### config.mk
export PLATFORM = asap7
export DESIGN_NAME = fetch_queue
export DESIGN_NICKNAME = d
export VERILOG_FILES = /design/src/rtl/fetch_queue.sv
export SDC_FILE = /design/constraint.sdc
export NUM_CORES = 1
export LEC_CHECK = 0
export ABC_AREA = 1
export ABC_CLOCK_PERIOD_IN_PS = 310
export BUFFER_PORTS_ARGS = -buffer_cell BUFx2_ASAP7_75t_R
export CORE_MARGIN = 0.5
export CORE_UTILIZATION = 61
export CORNER = BC
export CTS_BUF_LIST = BUFx4_ASAP7_75t_R BUFx8_ASAP7_75t_R
export CTS_CLUSTER_SIZE = 40
export DETAILED_ROUTE_END_ITERATION = 7
export PLACE_DENSITY = 0.91
export SYNTH_ARGS = -nofsm -noshare
export SYNTH_HDL_FRONTEND = slang
export SYNTH_SLANG_ARGS = --single-unit
### constraint.sdc
# times in ps, capacitances in fF
create_clock -name clk -period 310 [get_ports clk]
set_input_delay 15.5 -clock clk [delete_from_list [all_inputs] [get_ports clk]]
set_output_delay 15.5 -clock clk [all_outputs]
set_load 1 [all_outputs]
### src/rtl/fetch_queue.sv
// rtl/fetch_queue.sv - prefetching fetch stage: credit-limited in-order requests, prefetch queue, one-cycle redirect
// Optional FETCH_PERF_EN adds perf_fetched/perf_bubble/perf_dropped event counters.
module fetch_queue #(
    parameter int              WORD      = 32,
    parameter int              DEPTH     = 4,
    parameter int              MAX_OUTST = 2,
    parameter logic [WORD-1:0] RESET_PC  = '0
) (
    input  logic            clk,
    input  logic            reset,
    output logic            imem_req,
    output logic [WORD-1:0] imem_addr,
    input  logic            imem_gnt,
    input  logic            imem_rvalid,
    input  logic [WORD-1:0] imem_rdata,
    input  logic            redirect,
    input  logic [WORD-1:0] redirect_pc,
    input  logic            stallD,
    output logic            validD,
    output logic [WORD-1:0] pcD,
    output logic [WORD-1:0] instrD
`ifdef FETCH_PERF_EN
    ,
    output logic [31:0]     perf_fetched,
    output logic [31:0]     perf_bubble,
    output logic [31:0]     perf_dropped
`endif
);
    localparam int OW  = $clog2(MAX_OUTST + 1);
    localparam int PW  = $clog2(DEPTH) + 1;
    localparam int PPW = (MAX_OUTST > 1) ? $clog2(MAX_OUTST) : 1;

    logic [WORD-1:0] r_fetch_pc;
    logic [OW-1:0]   r_outst;
    logic [OW-1:0]   r_drop;
    logic [PW-1:0]   r_wr_ptr;
    logic [PW-1:0]   r_rd_ptr;
    logic [WORD-1:0] r_q_pc    [DEPTH];
    logic [WORD-1:0] r_q_instr [DEPTH];
    logic [WORD-1:0] r_pp_pc   [MAX_OUTST];
    logic [PPW-1:0]  r_pp_wr;
    logic [PPW-1:0]  r_pp_rd;

    logic [PW-1:0]   w_count;
    logic [PW:0]     w_used;
    logic [PW-2:0]   w_wr_idx;
    logic [PW-2:0]   w_rd_idx;
    logic            w_grant;
    logic            w_resp;
    logic            w_discard;
    logic            w_enq;
    logic            w_deq;
    logic [OW-1:0]   w_outst_next;
    logic            w_unused;

    function automatic logic [PPW-1:0] pp_inc(input logic [PPW-1:0] p);
        return (p == PPW'(MAX_OUTST - 1)) ? '0 : p + PPW'(1);
    endfunction

    assign w_unused  = &{1'b0, redirect_pc[1:0]};
    assign w_count   = r_wr_ptr - r_rd_ptr;
    assign w_wr_idx  = r_wr_ptr[PW-2:0];
    assign w_rd_idx  = r_rd_ptr[PW-2:0];
    // Credits cover both queued and in-flight entries, so a response always finds room.
    assign w_used    = {1'b0, w_count} + (PW+1)'(r_outst);
    assign imem_req  = !reset && !redirect && (w_used < (PW+1)'(DEPTH)) && (r_outst < OW'(MAX_OUTST));
    assign imem_addr = r_fetch_pc;
    assign w_grant   = imem_req && imem_gnt;
    assign w_resp    = imem_rvalid && (r_outst != '0);
    assign w_discard = w_resp && (redirect || (r_drop != '0));
    assign w_enq     = w_resp && !w_discard;
    assign validD    = (w_count != '0);
    assign w_deq     = validD && !stallD && !redirect;
    assign pcD       = validD ? r_q_pc[w_rd_idx]    : '0;
    assign instrD    = validD ? r_q_instr[w_rd_idx] : '0;

    always_comb begin
        w_outst_next = r_outst;
        if (w_grant && !w_resp)
            w_outst_next = r_outst + OW'(1);
        else if (!w_grant && w_resp)
            w_outst_next = r_outst - OW'(1);
    end

    always_ff @(posedge clk) begin
        if (reset) begin
            r_fetch_pc <= RESET_PC;
            r_outst    <= '0;
            r_drop     <= '0;
            r_wr_ptr   <= '0;
            r_rd_ptr   <= '0;
            r_pp_wr    <= '0;
            r_pp_rd    <= '0;
        end else begin
            r_outst <= w_outst_next;
            if (redirect)
                r_fetch_pc <= {redirect_pc[WORD-1:2], 2'b00};
            else if (w_grant)
                r_fetch_pc <= r_fetch_pc + WORD'(4);
            // Everything still in flight after this cycle belongs to the old stream.
            if (redirect)
                r_drop <= w_outst_next;
            else if (w_resp && (r_drop != '0))
                r_drop <= r_drop - OW'(1);
            if (w_grant)
                r_pp_wr <= pp_inc(r_pp_wr);
            if (w_resp)
                r_pp_rd <= pp_inc(r_pp_rd);
            if (redirect) begin
                r_rd_ptr <= r_wr_ptr;
            end else begin
                if (w_enq)
                    r_wr_ptr <= r_wr_ptr + PW'(1);
                if (w_deq)
                    r_rd_ptr <= r_rd_ptr + PW'(1);
            end
        end
    end

    always_ff @(posedge clk) begin
        if (w_grant)
            r_pp_pc[r_pp_wr] <= r_fetch_pc;
        if (w_enq) begin
            r_q_pc[w_wr_idx]    <= r_pp_pc[r_pp_rd];
            r_q_instr[w_wr_idx] <= imem_rdata;
        end
    end

`ifdef FETCH_PERF_EN
    logic [31:0] r_perf_fetched;
    logic [31:0] r_perf_bubble;
    logic [31:0] r_perf_dropped;

    always_ff @(posedge clk) begin
        if (reset) begin
            r_perf_fetched <= '0;
            r_perf_bubble  <= '0;
            r_perf_dropped <= '0;
        end else begin
            if (w_deq)
                r_perf_fetched <= r_perf_fetched + 32'd1;
            if (!validD && !stallD)
                r_perf_bubble <= r_perf_bubble + 32'd1;
            if (w_discard)
                r_perf_dropped <= r_perf_dropped + 32'd1;
        end
    end

    assign perf_fetched = r_perf_fetched;
    assign perf_bubble  = r_perf_bubble;
    assign perf_dropped = r_perf_dropped;
`endif
endmodule

* After elaboration in Yosys (flattened, before gate mapping)
Memories as Yosys holds them, arrays and structs flattened. A register that Yosys moved wholly into a read port is not among the register bits.
Cells that the tools add are included.
** Word-level totals
- RAM bits :: 320
- Memories kept :: 3
- Bits in registers :: 44
** Memories
- r_q_instr :: words 4, bits a word 32, read ports 1, clocked after memory_dff 1, wr ports 1, RTL line 39 : logic [WORD-1:0] r_q_instr [DEPTH];
- r_q_pc :: words 4, bits a word 32, read ports 1, clocked after memory_dff 1, wr ports 1, RTL line 38 : logic [WORD-1:0] r_q_pc [DEPTH];
- r_pp_pc :: words 2, bits a word 32, read ports 1, clocked after memory_dff 1, wr ports 1, RTL line 40 : logic [WORD-1:0] r_pp_pc [MAX_OUTST];
** Operators by class
- Order comparisons :: 2
- Bitwise gates (word level) :: 1
- Mux-type cells :: 22
- Add/sub/neg operators :: 10
- Reduce and logical (&&, ||, !) cells :: 27
** Operator list (number)
- 32-bit two-way mux :: 4
- 32-bit by 3-bit adder with 32-bit output (second input constant) :: 1
- 2-bit two-way mux :: 8
- 1-bit logical AND :: 12
- 2-bit nonzero test :: 5
- 1-bit two-way mux :: 8
- 3-bit by 1-bit adder with 3-bit output (second input constant) :: 2
- 1-bit zero test :: 6
- 3-bit two-way mux :: 2
- 3-bit by 2-bit adder with 4-bit output :: 1
- 4-bit by 3-bit < comparator with 1-bit output (second input constant) :: 1
- 2-bit by 1-bit subtractor with 2-bit output (second input constant) :: 2
- 3-bit nonzero test :: 1
- 3-bit subtractor :: 1
- 1-bit adder (second input constant) :: 2
- 2-bit by 1-bit adder with 2-bit output (second input constant) :: 1
- 2-bit < comparator (second input constant) :: 1
- 2-bit AND reduction :: 1
- 2-bit OR reduction :: 1
- 1-bit logical OR :: 1
- 1-bit NOT :: 1

* Depth between registers and ports, before layout
Gate-level depths: netlist of run 1.
- Word-level depth :: 11
- Depth in mapped cells :: 12
- Gate-level depth less buffers :: 11

* Worst setup path before layout of run 1
OpenSTA, ideal clock, no wires.
- Kind :: reg2reg
- Start point :: register r_wr_ptr[1]
- End point :: register r_fetch_pc[22] (netlist: imem_addr[22])
- Path slack :: 83.9 ps
- Arrival time :: 211.0 ps
- Buffers on the path :: 1
- Required time :: 294.9 ps
- Stages on the path, launching flop included :: 9
- Cells stage by stage :: DFFHQNx1 XOR2x1 AND2x2 OAI21x1 NOR3x2 NOR2x1 BUFx3 AO22x1 OA21x2
** Between the ends
- Longest elaborated chain between the ends :: 7
** Ends and longest elaborated chain
- start: declaration :: RTL line 36 : logic [PW-1:0] r_wr_ptr;
- start signal: assignment :: RTL line 113 : r_wr_ptr <= r_wr_ptr + PW'(1);
- 3-bit subtractor :: RTL line 61 : assign w_count = r_wr_ptr - r_rd_ptr;
- 3-bit by 2-bit adder with 4-bit output :: RTL line 65 : assign w_used = {1'b0, w_count} + (PW+1)'(r_outst);
- 4-bit by 3-bit < comparator with 1-bit output :: RTL line 66 : assign imem_req = !reset && !redirect && (w_used < (PW+1)'(DEPTH)) && (r_outst < OW'(MAX_OUTST));
- 1-bit logical AND (2 in series) :: RTL line 66
- 1-bit logical AND :: RTL line 68 : assign w_grant = imem_req && imem_gnt;
- 2-bit nonzero test (no line)
- end signal: assignment :: RTL line 97 : r_fetch_pc <= {redirect_pc[WORD-1:2], 2'b00};
- end signal: assignment :: RTL line 99 : r_fetch_pc <= r_fetch_pc + WORD'(4);
- end: declaration :: RTL line 33 : logic [WORD-1:0] r_fetch_pc;
No other way between the ends.
A chain may end at the register's enable or synchronous reset.

==> impl_metrics.tcl, run 1 <==
set metrics [dict create \
    p_sw_share_pct 27.07 \
    die_h_um 20.73 \
    multi_input_area_um2 119.5 \
    io_buffers 161 \
    intPower_w 0.003868 \
    layout_common_cells "BUFx2 (458), AO21x1 (451), NOR2x1 (377), DFFHQNx1 (347), AOI21x1 (141)" \
    power.leakage_nw 170.9 \
    yosys_warnings 1 \
    finalCritPeriodShare_pct 114.2 \
    critPathMaxFanout 124 \
    r2r_slack_ps 28 \
    synth_seq_area_share_pct 43.35 \
    core_area_um2 382.1 \
    path_cells "BUFx8 -> AO21x1 -> AOI21x1 -> OA21x2 -> BUFx2" \
    seq_power_share_pct 46.2 \
    grt_pass1_vias 16910 \
    final_hold_viol_count 0 \
    regArea_um2 103.0 \
    dp_worst_setup_slack_ps 51.58 \
    gp_congestion 0.5341 \
    hp-start "redirect_pc[29]" \
    p_total_w 0.005303 \
    crit_slowest_cell "DFFHQNx3" \
    r2r_end "imem_addr[8]$_SDFFE_PP0P_" \
    syn_to_final_growth_pct 18.10 \
    cp_top_family "compound AO/OA/AOI/OAI gates" \
    final_layout_size_suffix_gt1_share_pct 33.98 \
    postSynthAreaPerCell_um2 0.1299 \
    synth_area_leader_cell "DFFHQNx1" \
    grt_overflow_total 0 \
    setup_viol 29 \
    die_x_um 20.73 \
    final_common_cell "BUFx2" \
    grt_max_degree 125 \
    min_to "imem_addr[29]$_SDFFE_PP0P_" \
    reg2reg_from "r_wr_ptr[1]$_SDFFE_PP0P_" \
    status "finished with violations" \
    firstDrtPassIters 4 \
    cp_slowest_stage_delay_ps 52 \
    place_hpwl_mm 2.820 \
    m3_length_mm 2.728 \
    placed_area_um2 247.4 \
    synth_top_area_share_pct 43.35 \
    drt_iter0_markers 360 \
    critPathArrivalTime_ps 339 \
    worstHoldPathType "in2reg" \
    cts.reportedPaths.clkPinSlew_ps 12 \
    maxCapViolations 0 \
    worst_slack_ps -44.07 \
    synth_cells 1828 \
    track_usage_pct 14.54 \
    synth.top_cells.by_area "DFFHQNx1 (43%), AO21x1 (17%), NOR2x1 (14%), AOI21x1 (6.9%), OA21x2 (4.5%)" \
    hold_path_depth 7 \
    wl_per_cell_um 2.172 \
    relSlewSlack_pct 12.91 \
    postRouteAntennaNets 0 \
    row_count 72 \
    worst_slew_pin_slew_ps 278.7 \
    cp.required_ps 295 \
    period_minus_slack_ps 354.1 \
    synth_area_um2 237.5 \
    powerDensity_nw_per_um2 18910 \
    grt_pass1_wl_mm 8.290 \
    num_vias 17960 \
    cts_made_buffers 41 \
    clock_power_share_pct 28.3 \
    cts_tree "built" \
    wl_m4_um 620 \
    final_nets 2304 \
    cts_root_buf "BUFx4" \
    violations "setup timing" \
    htree_levels 2 \
    drc 0 \
    wl_mm 5.229 \
    cts.sinks 353 \
    start_kind "flip-flop" \
    p_switching_w 0.001436 \
    reg2reg_depth 10 \
    start_util_pct 62.14 \
    cp-end-kind "primary output" \
    clk_latency_ps 75 \
    ios 168 \
    die_area_um2 429.7 \
    drv_slew 0 \
    num-fill-cells 1558 \
    antenna_cells 0 \
    yosys.cell_types.count 36 \
    fin_area_um2 280.4 \
    worstSetupPathType "reg2out" \
    max-vdd-ir-drop_uv 6134 \
    finalClockSkew_ps 5.211 \
    clockBufferDepth 3 \
    viasPerCell 7.461 \
    p_comb_share_pct 25.6 \
    wl_m2_mm 1.729 \
    cp.buffers_inverters 2 \
    fmaxAchievable_mhz 2824 \
    ys_ff_latch 353 \
]
[state kept, by name, summed over array words and instances, names as in the netlist, 2 cells and up, named ones only]
signal,count
r_q_instr,128
r_q_pc,120
r_pp_pc,60
imem_addr,30
r_rd_ptr,3
r_wr_ptr,3
r_drop,2
r_outst,2
[synth_stat cells]
cell / count
OR4x1: 3
AND3x1: 26
BUFx3: 43
INVx2: 5
AO22x1: 18
NOR2x2: 4
XOR2x1: 1
OA21x2: 105
DFFHQNx1: 353
BUFx4f: 1
TIELOx1: 1
NOR3x1: 1
NAND2x1: 27
INVx1: 76
AND2x2: 14
BUFx2: 94
OA211x2: 2
NOR2x1: 378
NAND2x2: 4
BUFx12f: 3
XOR2x2: 10
AO21x1: 451
BUFx6f: 2
AOI21x1: 141
XNOR2x2: 1
OAI21x1: 10
INVx3: 1
AND4x1: 7
AND5x1: 1
AO21x2: 30
AND2x4: 2
AOI22x1: 5
NOR3x2: 1
AO32x1: 2
NAND3x1: 3
OR3x1: 2
[per-layer routing]
| metal | track usage (%) | vias to the layer above | part of all wire [%] |
|---|---|---|---|
| M6 | 0 | 0 | 0 |
| M5 | 2.968 | 2 | 2.9 |
| M3 | 31.96 | 1291 | 52 |
| M4 | 3.330 | 173 | 12 |
| M1 | - | 6939 | - |
| M7 | 0 | - | 0 |
| M2 | 32.14 | 9554 | 33 |
[cells by family after synthesis]
group	after synthesis	synth area share, %
compound gates	764	31.33
flops	353	43.35
xor+xnor	12	0.8167
buf+inv	225	6.527
simple gates	473	17.95
other cells	1	0.01842
[repair_timing]
action	CTS	global route
resized for setup	0	6
setup buffers	0	3
setup endpoints to repair	0	46
hold buffers	295	2
hold endpoints to repair	177	2
[metrics by stage]
step	cells	setup TNS (ps)	hold slack, ps	util [%]
final	2407	-913.9	5.410	73.39
after global routing	2407	-0.2561	0.01987	73.39
after CTS	2402	0	0.06940	73.25
after detailed placement	2035	0	32.73	64.74
after global placement	2035	0	32.35	64.74
after floorplan	1831	0	19.08	-
[tightest hold or removal path, stage by stage]
cell	delay, ps
BUFx2	10
BUFx2	12
BUFx2	13
AOI22x1	7
BUFx2	13
AOI21x1	6
BUFx2	13
[power by group through the flow]
stage | sequential (W) | clock [W] | combinational, W
final | 0.00245 | 0.00150 | 0.00136
after global routing | 0.00246 | 0.00155 | 0.00141
after CTS | 0.00245 | 0.00150 | 0.00134
after detailed placement | 0.00250 | 0 | 0.00123
after global placement | 0.00249 | 0 | 0.00121
after floorplan | 0.00248 | 0 | 0.00105
[worst max path at each step]
stage / from / slack, ps / end / cells after the start
floorplan: r_wr_ptr[1]$_SDFFE_PP0P_ / 84 / imem_addr[22]$_SDFFE_PP0P_ / 8
global placement: r_outst[0]$_SDFF_PP0_ / 57 / r_q_instr[3][6]$_DFFE_PP_ / 7
detailed placement: r_outst[0]$_SDFF_PP0_ / 52 / r_q_instr[3][25]$_DFFE_PP_ / 7
CTS: r_wr_ptr[1]$_SDFFE_PP0P_ / 5 / instrD[1] / 5
global route: r_rd_ptr[0]$_SDFFE_PP0P_ / -0.3 / instrD[21] / 7
finish: flip-flop / -44 / instrD[7] / 5
[layout make-up]
type,count,share of cell area [%]
tap,144,1.497
sequential,353,36.74
clock buffer,70,3.874
timing repair buffer,503,13.81
multi-input combinational,1249,42.62
clock inverter,2,0.05719
tie,4,0.06239
inverter,82,1.331
Power figures use the tool's default switching activity.
==> run 2, diff against run 1 <==
Settings changed: CORE_MARGIN 0.5 to default.
==> run 2 against run 1 <==
  * The flow now finishes without violations
  * Clock power hardly changed
  * Clock-buffer cell count did not move
  * Hold slack improved by 0.92 ps
  * Critical path depth increased by 1
  * Routed wire length grew 3.2%
  * Sequential share of layout area grew 0.16 points
  * Via count increased by 0.36%
  * Clock skew grew 0.25 ps
  * Fmax is 18% higher
  * Sequential power is essentially flat
  * Largest power group unchanged
==> impl_metrics.tcl, run 2 (synthesis gave the netlist of run 1 again) <==
set metrics [dict create \
    status "finished, final reports clean" \
    track_usage_pct 13.57 \
    num-fill-cells 1552 \
    num_vias 18020 \
    final_layout_size_suffix_gt1_share_pct 33.42 \
    drt_iter0_markers 308 \
    postRouteAntennaNets 0 \
    layout_common_cells "AO21x1 (451), BUFx2 (443), NOR2x1 (377), DFFHQNx1 (348), AOI21x1 (141)" \
    maxCapViolations 0 \
    worst_slew_pin_slew_ps 150.4 \
    cts.sinks 353 \
    start_util_pct 62.14 \
    clk_latency_ps 75 \
    htree_levels 2 \
    cp_top_family "compound AO/OA/AOI/OAI gates" \
    crit_slowest_cell "DFFHQNx3" \
    critPathArrivalTime_ps 284 \
    worstHoldPathType "in2reg" \
    gp_congestion 0.5500 \
    path_cells "INVx3 -> BUFx6f -> AO21x1 -> AOI21x1 -> OA21x2 -> BUFx2" \
    setup_viol 0 \
    drv_slew 0 \
    final_nets 2284 \
    finalCritPeriodShare_pct 96.57 \
    die_x_um 21.73 \
    viasPerCell 7.538 \
    grt_pass1_wl_mm 8.553 \
    grt_setup_unrepaired "false" \
    row_count 72 \
    cts_root_buf "BUFx4" \
    finalSetupTns_ps 0 \
    powerDensity_nw_per_um2 19110 \
    die_h_um 21.73 \
    worstSetupPathType "reg2out" \
    regArea_um2 103.0 \
    core_area_um2 382.1 \
    grt_pass1_vias 17040 \
    grt-busiest-layer "M3" \
    grt_util_m3_pct 29.60 \
    ios 168 \
    period_minus_slack_ps 299.4 \
    largest_reg_flops 128 \
    cts_made_buffers 42 \
    wl_mm 5.394 \
    wl_per_cell_um 2.256 \
    antenna_cells 0 \
    cts_tree "built" \
    die_area_um2 472.1 \
    io_buffers 161 \
    relSlewSlack_pct 53.01 \
    power.leakage_nw 169.5 \
    cp-end-kind "primary output" \
    fin_area_um2 279.1 \
    grt_max_degree 67 \
    grtUsagem2_pct 29.51 \
    cp.buffers_inverters 3 \
    fmaxAchievable_mhz 3340 \
    final_hold_viol_count 0 \
    place_hpwl_mm 2.988 \
    fin_hold_ws_ps 6.331 \
    critPathMaxFanout 66 \
    placed_area_um2 246.9 \
    worst_slack_ps 10.63 \
    dp_worst_setup_slack_ps 54.74 \
    max-vdd-ir-drop_uv 5417 \
    drc 0 \
    finalClockSkew_ps 5.465 \
    grt_overflow_total 0 \
    start_kind "flip-flop" \
    cp_slowest_stage_delay_ps 54 \
    syn_to_final_growth_pct 17.55 \
    firstDrtPassIters 4 \
    final_common_cell "AO21x1" \
    cts.reportedPaths.clkPinSlew_ps 12 \
    largestRegisters "r_q_instr x128, r_q_pc x120, r_pp_pc x60" \
    cp.required_ps 295 \
    grtUsagem4_pct 3.789 \
    largest_register "r_q_instr" \
    clockBufferDepth 3 \
    multi_input_area_um2 119.6 \
]
[run 2: metrics by stage]
step | utilization (%) | total power (W) | instances
finish | 73.05 | 0.005334 | 2391
global route | 73.05 | 0.005467 | 2391
CTS | 73.04 | 0.005311 | 2391
detailed placement | 64.61 | 0.003729 | 2030
global placement | 64.61 | 0.003706 | 2030
floorplan | - | 0.003526 | 1831
[run 2: cell type report]
cell class                 count  share of cell area, %
clock buffer                  70                  3.944
clock inverter                 7                 0.1671
inverter                      82                  1.337
multi-input combinational   1250                  42.86
sequential                   353                  36.91
tap                          144                  1.504
tie                            4                0.06268
timing repair buffer         481                  13.22
[run 2: worst paths after layout]
kind | from | to | slack (ps) | cells past startpoint
min reg2reg | r_pp_rd$_SDFFE_PP0P_ | r_pp_rd$_SDFFE_PP0P_ | 49 | 1
max | flip-flop | instrD[27] | 11 | 6
max reg2reg | r_wr_ptr[1]$_SDFFE_PP0P_ | r_drop[0]$_SDFFE_PP0P_ | 31 | 12
min | redirect_pc[8] | imem_addr[8]$_SDFFE_PP0P_ | 6 | 6
[run 2: tightest hold or removal path: cells and delay by family]
kind | cells | cell delay, ps
buffers and inverters | 4 | 47
AO/OA/AOI/OAI | 2 | 29
[run 2: power breakdown]
| part | internal (W) | total [W] | switching, W |
|---|---|---|---|
| registers | 0.00222 | 0.00245 | 0.000227 |
| logic | 0.000755 | 0.00135 | 0.000599 |
| clock network | 0.000904 | 0.00153 | 0.000626 |
| total | 0.00388 | 0.00533 | 0.00145 |
[run 2: routing by layer]
metal | part of all wire, % | wire length [µm]
M6 | 0 | 0
M3 | 52 | 2806
M7 | 0 | 0
M2 | 33 | 1801
M4 | 12 | 643
M5 | 2.7 | 143
[run 2: timing repair]
action | CTS | global route
hold endpoints to repair | 180 | 0
resized for setup | 0 | 3
cloned | 1 | 0
pin swaps | 1 | 0
endpoints found under the setup margin | 45 | 16
setup buffers | 1 | 0
hold buffers | 282 | 0
==> run 3, diff against run 2 <==
Settings changed: CORE_ASPECT_RATIO from default to 0.9, HOLD_SLACK_MARGIN from default to 10.0, PLACE_DENSITY 0.91 to 0.79.
==> run 3 against run 2 <==
  * Total power decreased by 1.3%
  * Sequential share of layout area decreased by 0.56 points
  * Sequential power about the same
  * Clock power decreased by 4%
  * Largest power group unchanged
  * Highest routed layer unchanged
==> impl_metrics.tcl, run 3 (synthesis gave the netlist of run 1 again) <==
set metrics [dict create \
    row_count 69 \
    r2r_slack_ps 30 \
    grt_pass1_wl_mm 7.920 \
    critPathArrivalTime_ps 287 \
    drv_slew 0 \
    cts_made_buffers 41 \
    wl_m2_mm 1.842 \
    cts_root_buf "BUFx4" \
    num-fill-cells 1824 \
    wl_per_cell_um 2.000 \
    fmaxAchievable_mhz 3309 \
    largestRegisters "r_q_instr x128, r_q_pc x120, r_pp_pc x60" \
    postRouteAntennaNets 0 \
    crit_slowest_cell "BUFx3" \
    relSlewSlack_pct 45.58 \
    clk_latency_ps 75 \
    grt_overflow_total 0 \
    critPathMaxFanout 62 \
    reg2reg_from "r_wr_ptr[1]$_SDFFE_PP0P_" \
    cp_top_family "buffers and inverters" \
    place_hpwl_mm 2.872 \
    largest_reg_flops 128 \
    track_usage_pct 12.48 \
    die_area_um2 472.2 \
    setup_viol 0 \
    maxCapViolations 0 \
    num_vias 17550 \
    path_cells "BUFx3 -> AO21x1 -> AOI21x1 -> OA21x2 -> BUFx2" \
    m3_length_mm 2.394 \
    drt_iter0_markers 431 \
    period_minus_slack_ps 302.2 \
    final_layout_size_suffix_gt1_share_pct 35.15 \
    start_util_pct 61.47 \
    grt_max_degree 63 \
    final_common_cell "BUFx2" \
    cp_slowest_stage_delay_ps 53 \
    worst_slew_pin_slew_ps 174.2 \
    die_x_um 22.80 \
    io_buffers 161 \
    final_nets 2349 \
    reg2reg_depth 9 \
    cts_tree "built" \
    powerDensity_nw_per_um2 18590 \
    r2r_end "imem_addr[11]$_SDFFE_PP0P_" \
    layout_common_cells "BUFx2 (496), AO21x1 (451), NOR2x1 (377), DFFHQNx1 (351), AOI21x1 (141)" \
    power.leakage_nw 172.4 \
    final_hold_viol_count 0 \
    antenna_cells 0 \
    hold_path_depth 7 \
    min_to "imem_addr[17]$_SDFFE_PP0P_" \
    status "finished, final reports clean" \
    wl_m4_um 516 \
    start_kind "flip-flop" \
    gp_congestion 0.5397 \
    finalClockSkew_ps 6.215 \
    max-vdd-ir-drop_uv 8454 \
    dp.cells 2036 \
    syn_to_final_growth_pct 19.31 \
    viasPerCell 7.170 \
    crit_cells 5 \
    finalCritPeriodShare_pct 97.48 \
    cts.reportedPaths.clkPinSlew_ps 12 \
    cp-end-kind "primary output" \
    die_h_um 20.72 \
    core_area_um2 386.3 \
    ios 168 \
    fin_hold_ws_ps 14.62 \
    grt_pass1_vias 16730 \
    firstDrtPassIters 4 \
    hp-start "redirect_pc[17]" \
    worstHoldPathType "in2reg" \
    htree_levels 2 \
    drc 0 \
    wl_mm 4.897 \
    cp.required_ps 295 \
    cp.buffers_inverters 2 \
    clockBufferDepth 3 \
    grt_setup_unrepaired "false" \
    largest_register "r_q_instr" \
    finalSetupTns_ps 0 \
    cts.sinks 353 \
    worstSetupPathType "reg2out" \
    instances_no_fill 2448 \
]
run 3: worst register-to-register path: cells and delay by family, from the launching register on:
family	cells	stage delay, ps
buffers and inverters	2	26
XOR/XNOR	1	34
AO/OA/AOI/OAI	3	63
flip-flops	1	57
AND/OR/NAND/NOR	3	89
run 3: where the power goes:
part           internal, W  switching [W]  total, W  leakage, nW
Combinational     0.000764       0.000585   0.00135          114
Sequential         0.00222       0.000220   0.00244         49.1
Clock             0.000867       0.000607   0.00147         9.11
Total              0.00385        0.00141   0.00527          172
run 3: how the worst max path moves through the flow:
stage | slack (ps) | endpoint | startpoint
detailed placement | 52 | r_pp_pc[0][14]$_DFFE_PP_ | r_wr_ptr[1]$_SDFFE_PP0P_
CTS | 2 | instrD[14] | r_wr_ptr[1]$_SDFFE_PP0P_
global placement | 55 | r_pp_pc[0][31]$_DFFE_PP_ | r_wr_ptr[1]$_SDFFE_PP0P_
finish | 8 | instrD[18] | flip-flop
floorplan | 84 | imem_addr[22]$_SDFFE_PP0P_ | r_wr_ptr[1]$_SDFFE_PP0P_
global route | 0.8 | pcD[18] | r_wr_ptr[1]$_SDFFE_PP0P_
run 3: layout make-up:
cell class,instances,area (µm²),area share [%]
Multi-Input combinational cell,1249,119.5,42.19
Clock inverter,2,0.1750,0.06176
Tap cell,138,4.024,1.420
Inverter,82,3.732,1.317
Tie cell,4,0.1750,0.06176
Clock buffer,72,10.70,3.777
Sequential cell,353,103.0,36.35
Timing Repair Buffer,548,41.99,14.82
run 3: stage by stage:
| stage | worst slack [ps] | util, % | power, W | instance area (µm²) |
|---|---|---|---|---|
| 6_report | 7.810 | 73.34 | 0.005266 | 283.3 |
| 5_1_grt | 0.8029 | 73.34 | 0.005407 | 283.3 |
| 4_1_cts | 2.306 | 73.24 | 0.005261 | 282.9 |
| 3_5_place_dp | 51.68 | 64.10 | 0.003729 | 247.6 |
| 3_3_place_gp | 55.36 | 64.10 | 0.003716 | 247.6 |
| 2_1_floorplan | 83.92 | - | 0.003526 | 237.6 |
run 3: per-layer routing:
layer / vias up / share of wire, % / track usage (%)
M1: 7031 / - / -
M2: 9303 / 38 / 29.34
M3: 1058 / 49 / 25.96
M4: 160 / 11 / 2.812
M5: 0 / 2.9 / 2.493
M6: 0 / 0 / 0
M7: - / 0 / 0
run 3: timing repair:
action / CTS / global route
setup buffers: 0 / 3
setup endpoints to repair: 54 / 53
hold buffers: 335 / 0
pin swaps: 0 / 1
hold endpoints to repair: 179 / 0
gates resized for setup: 1 / 0
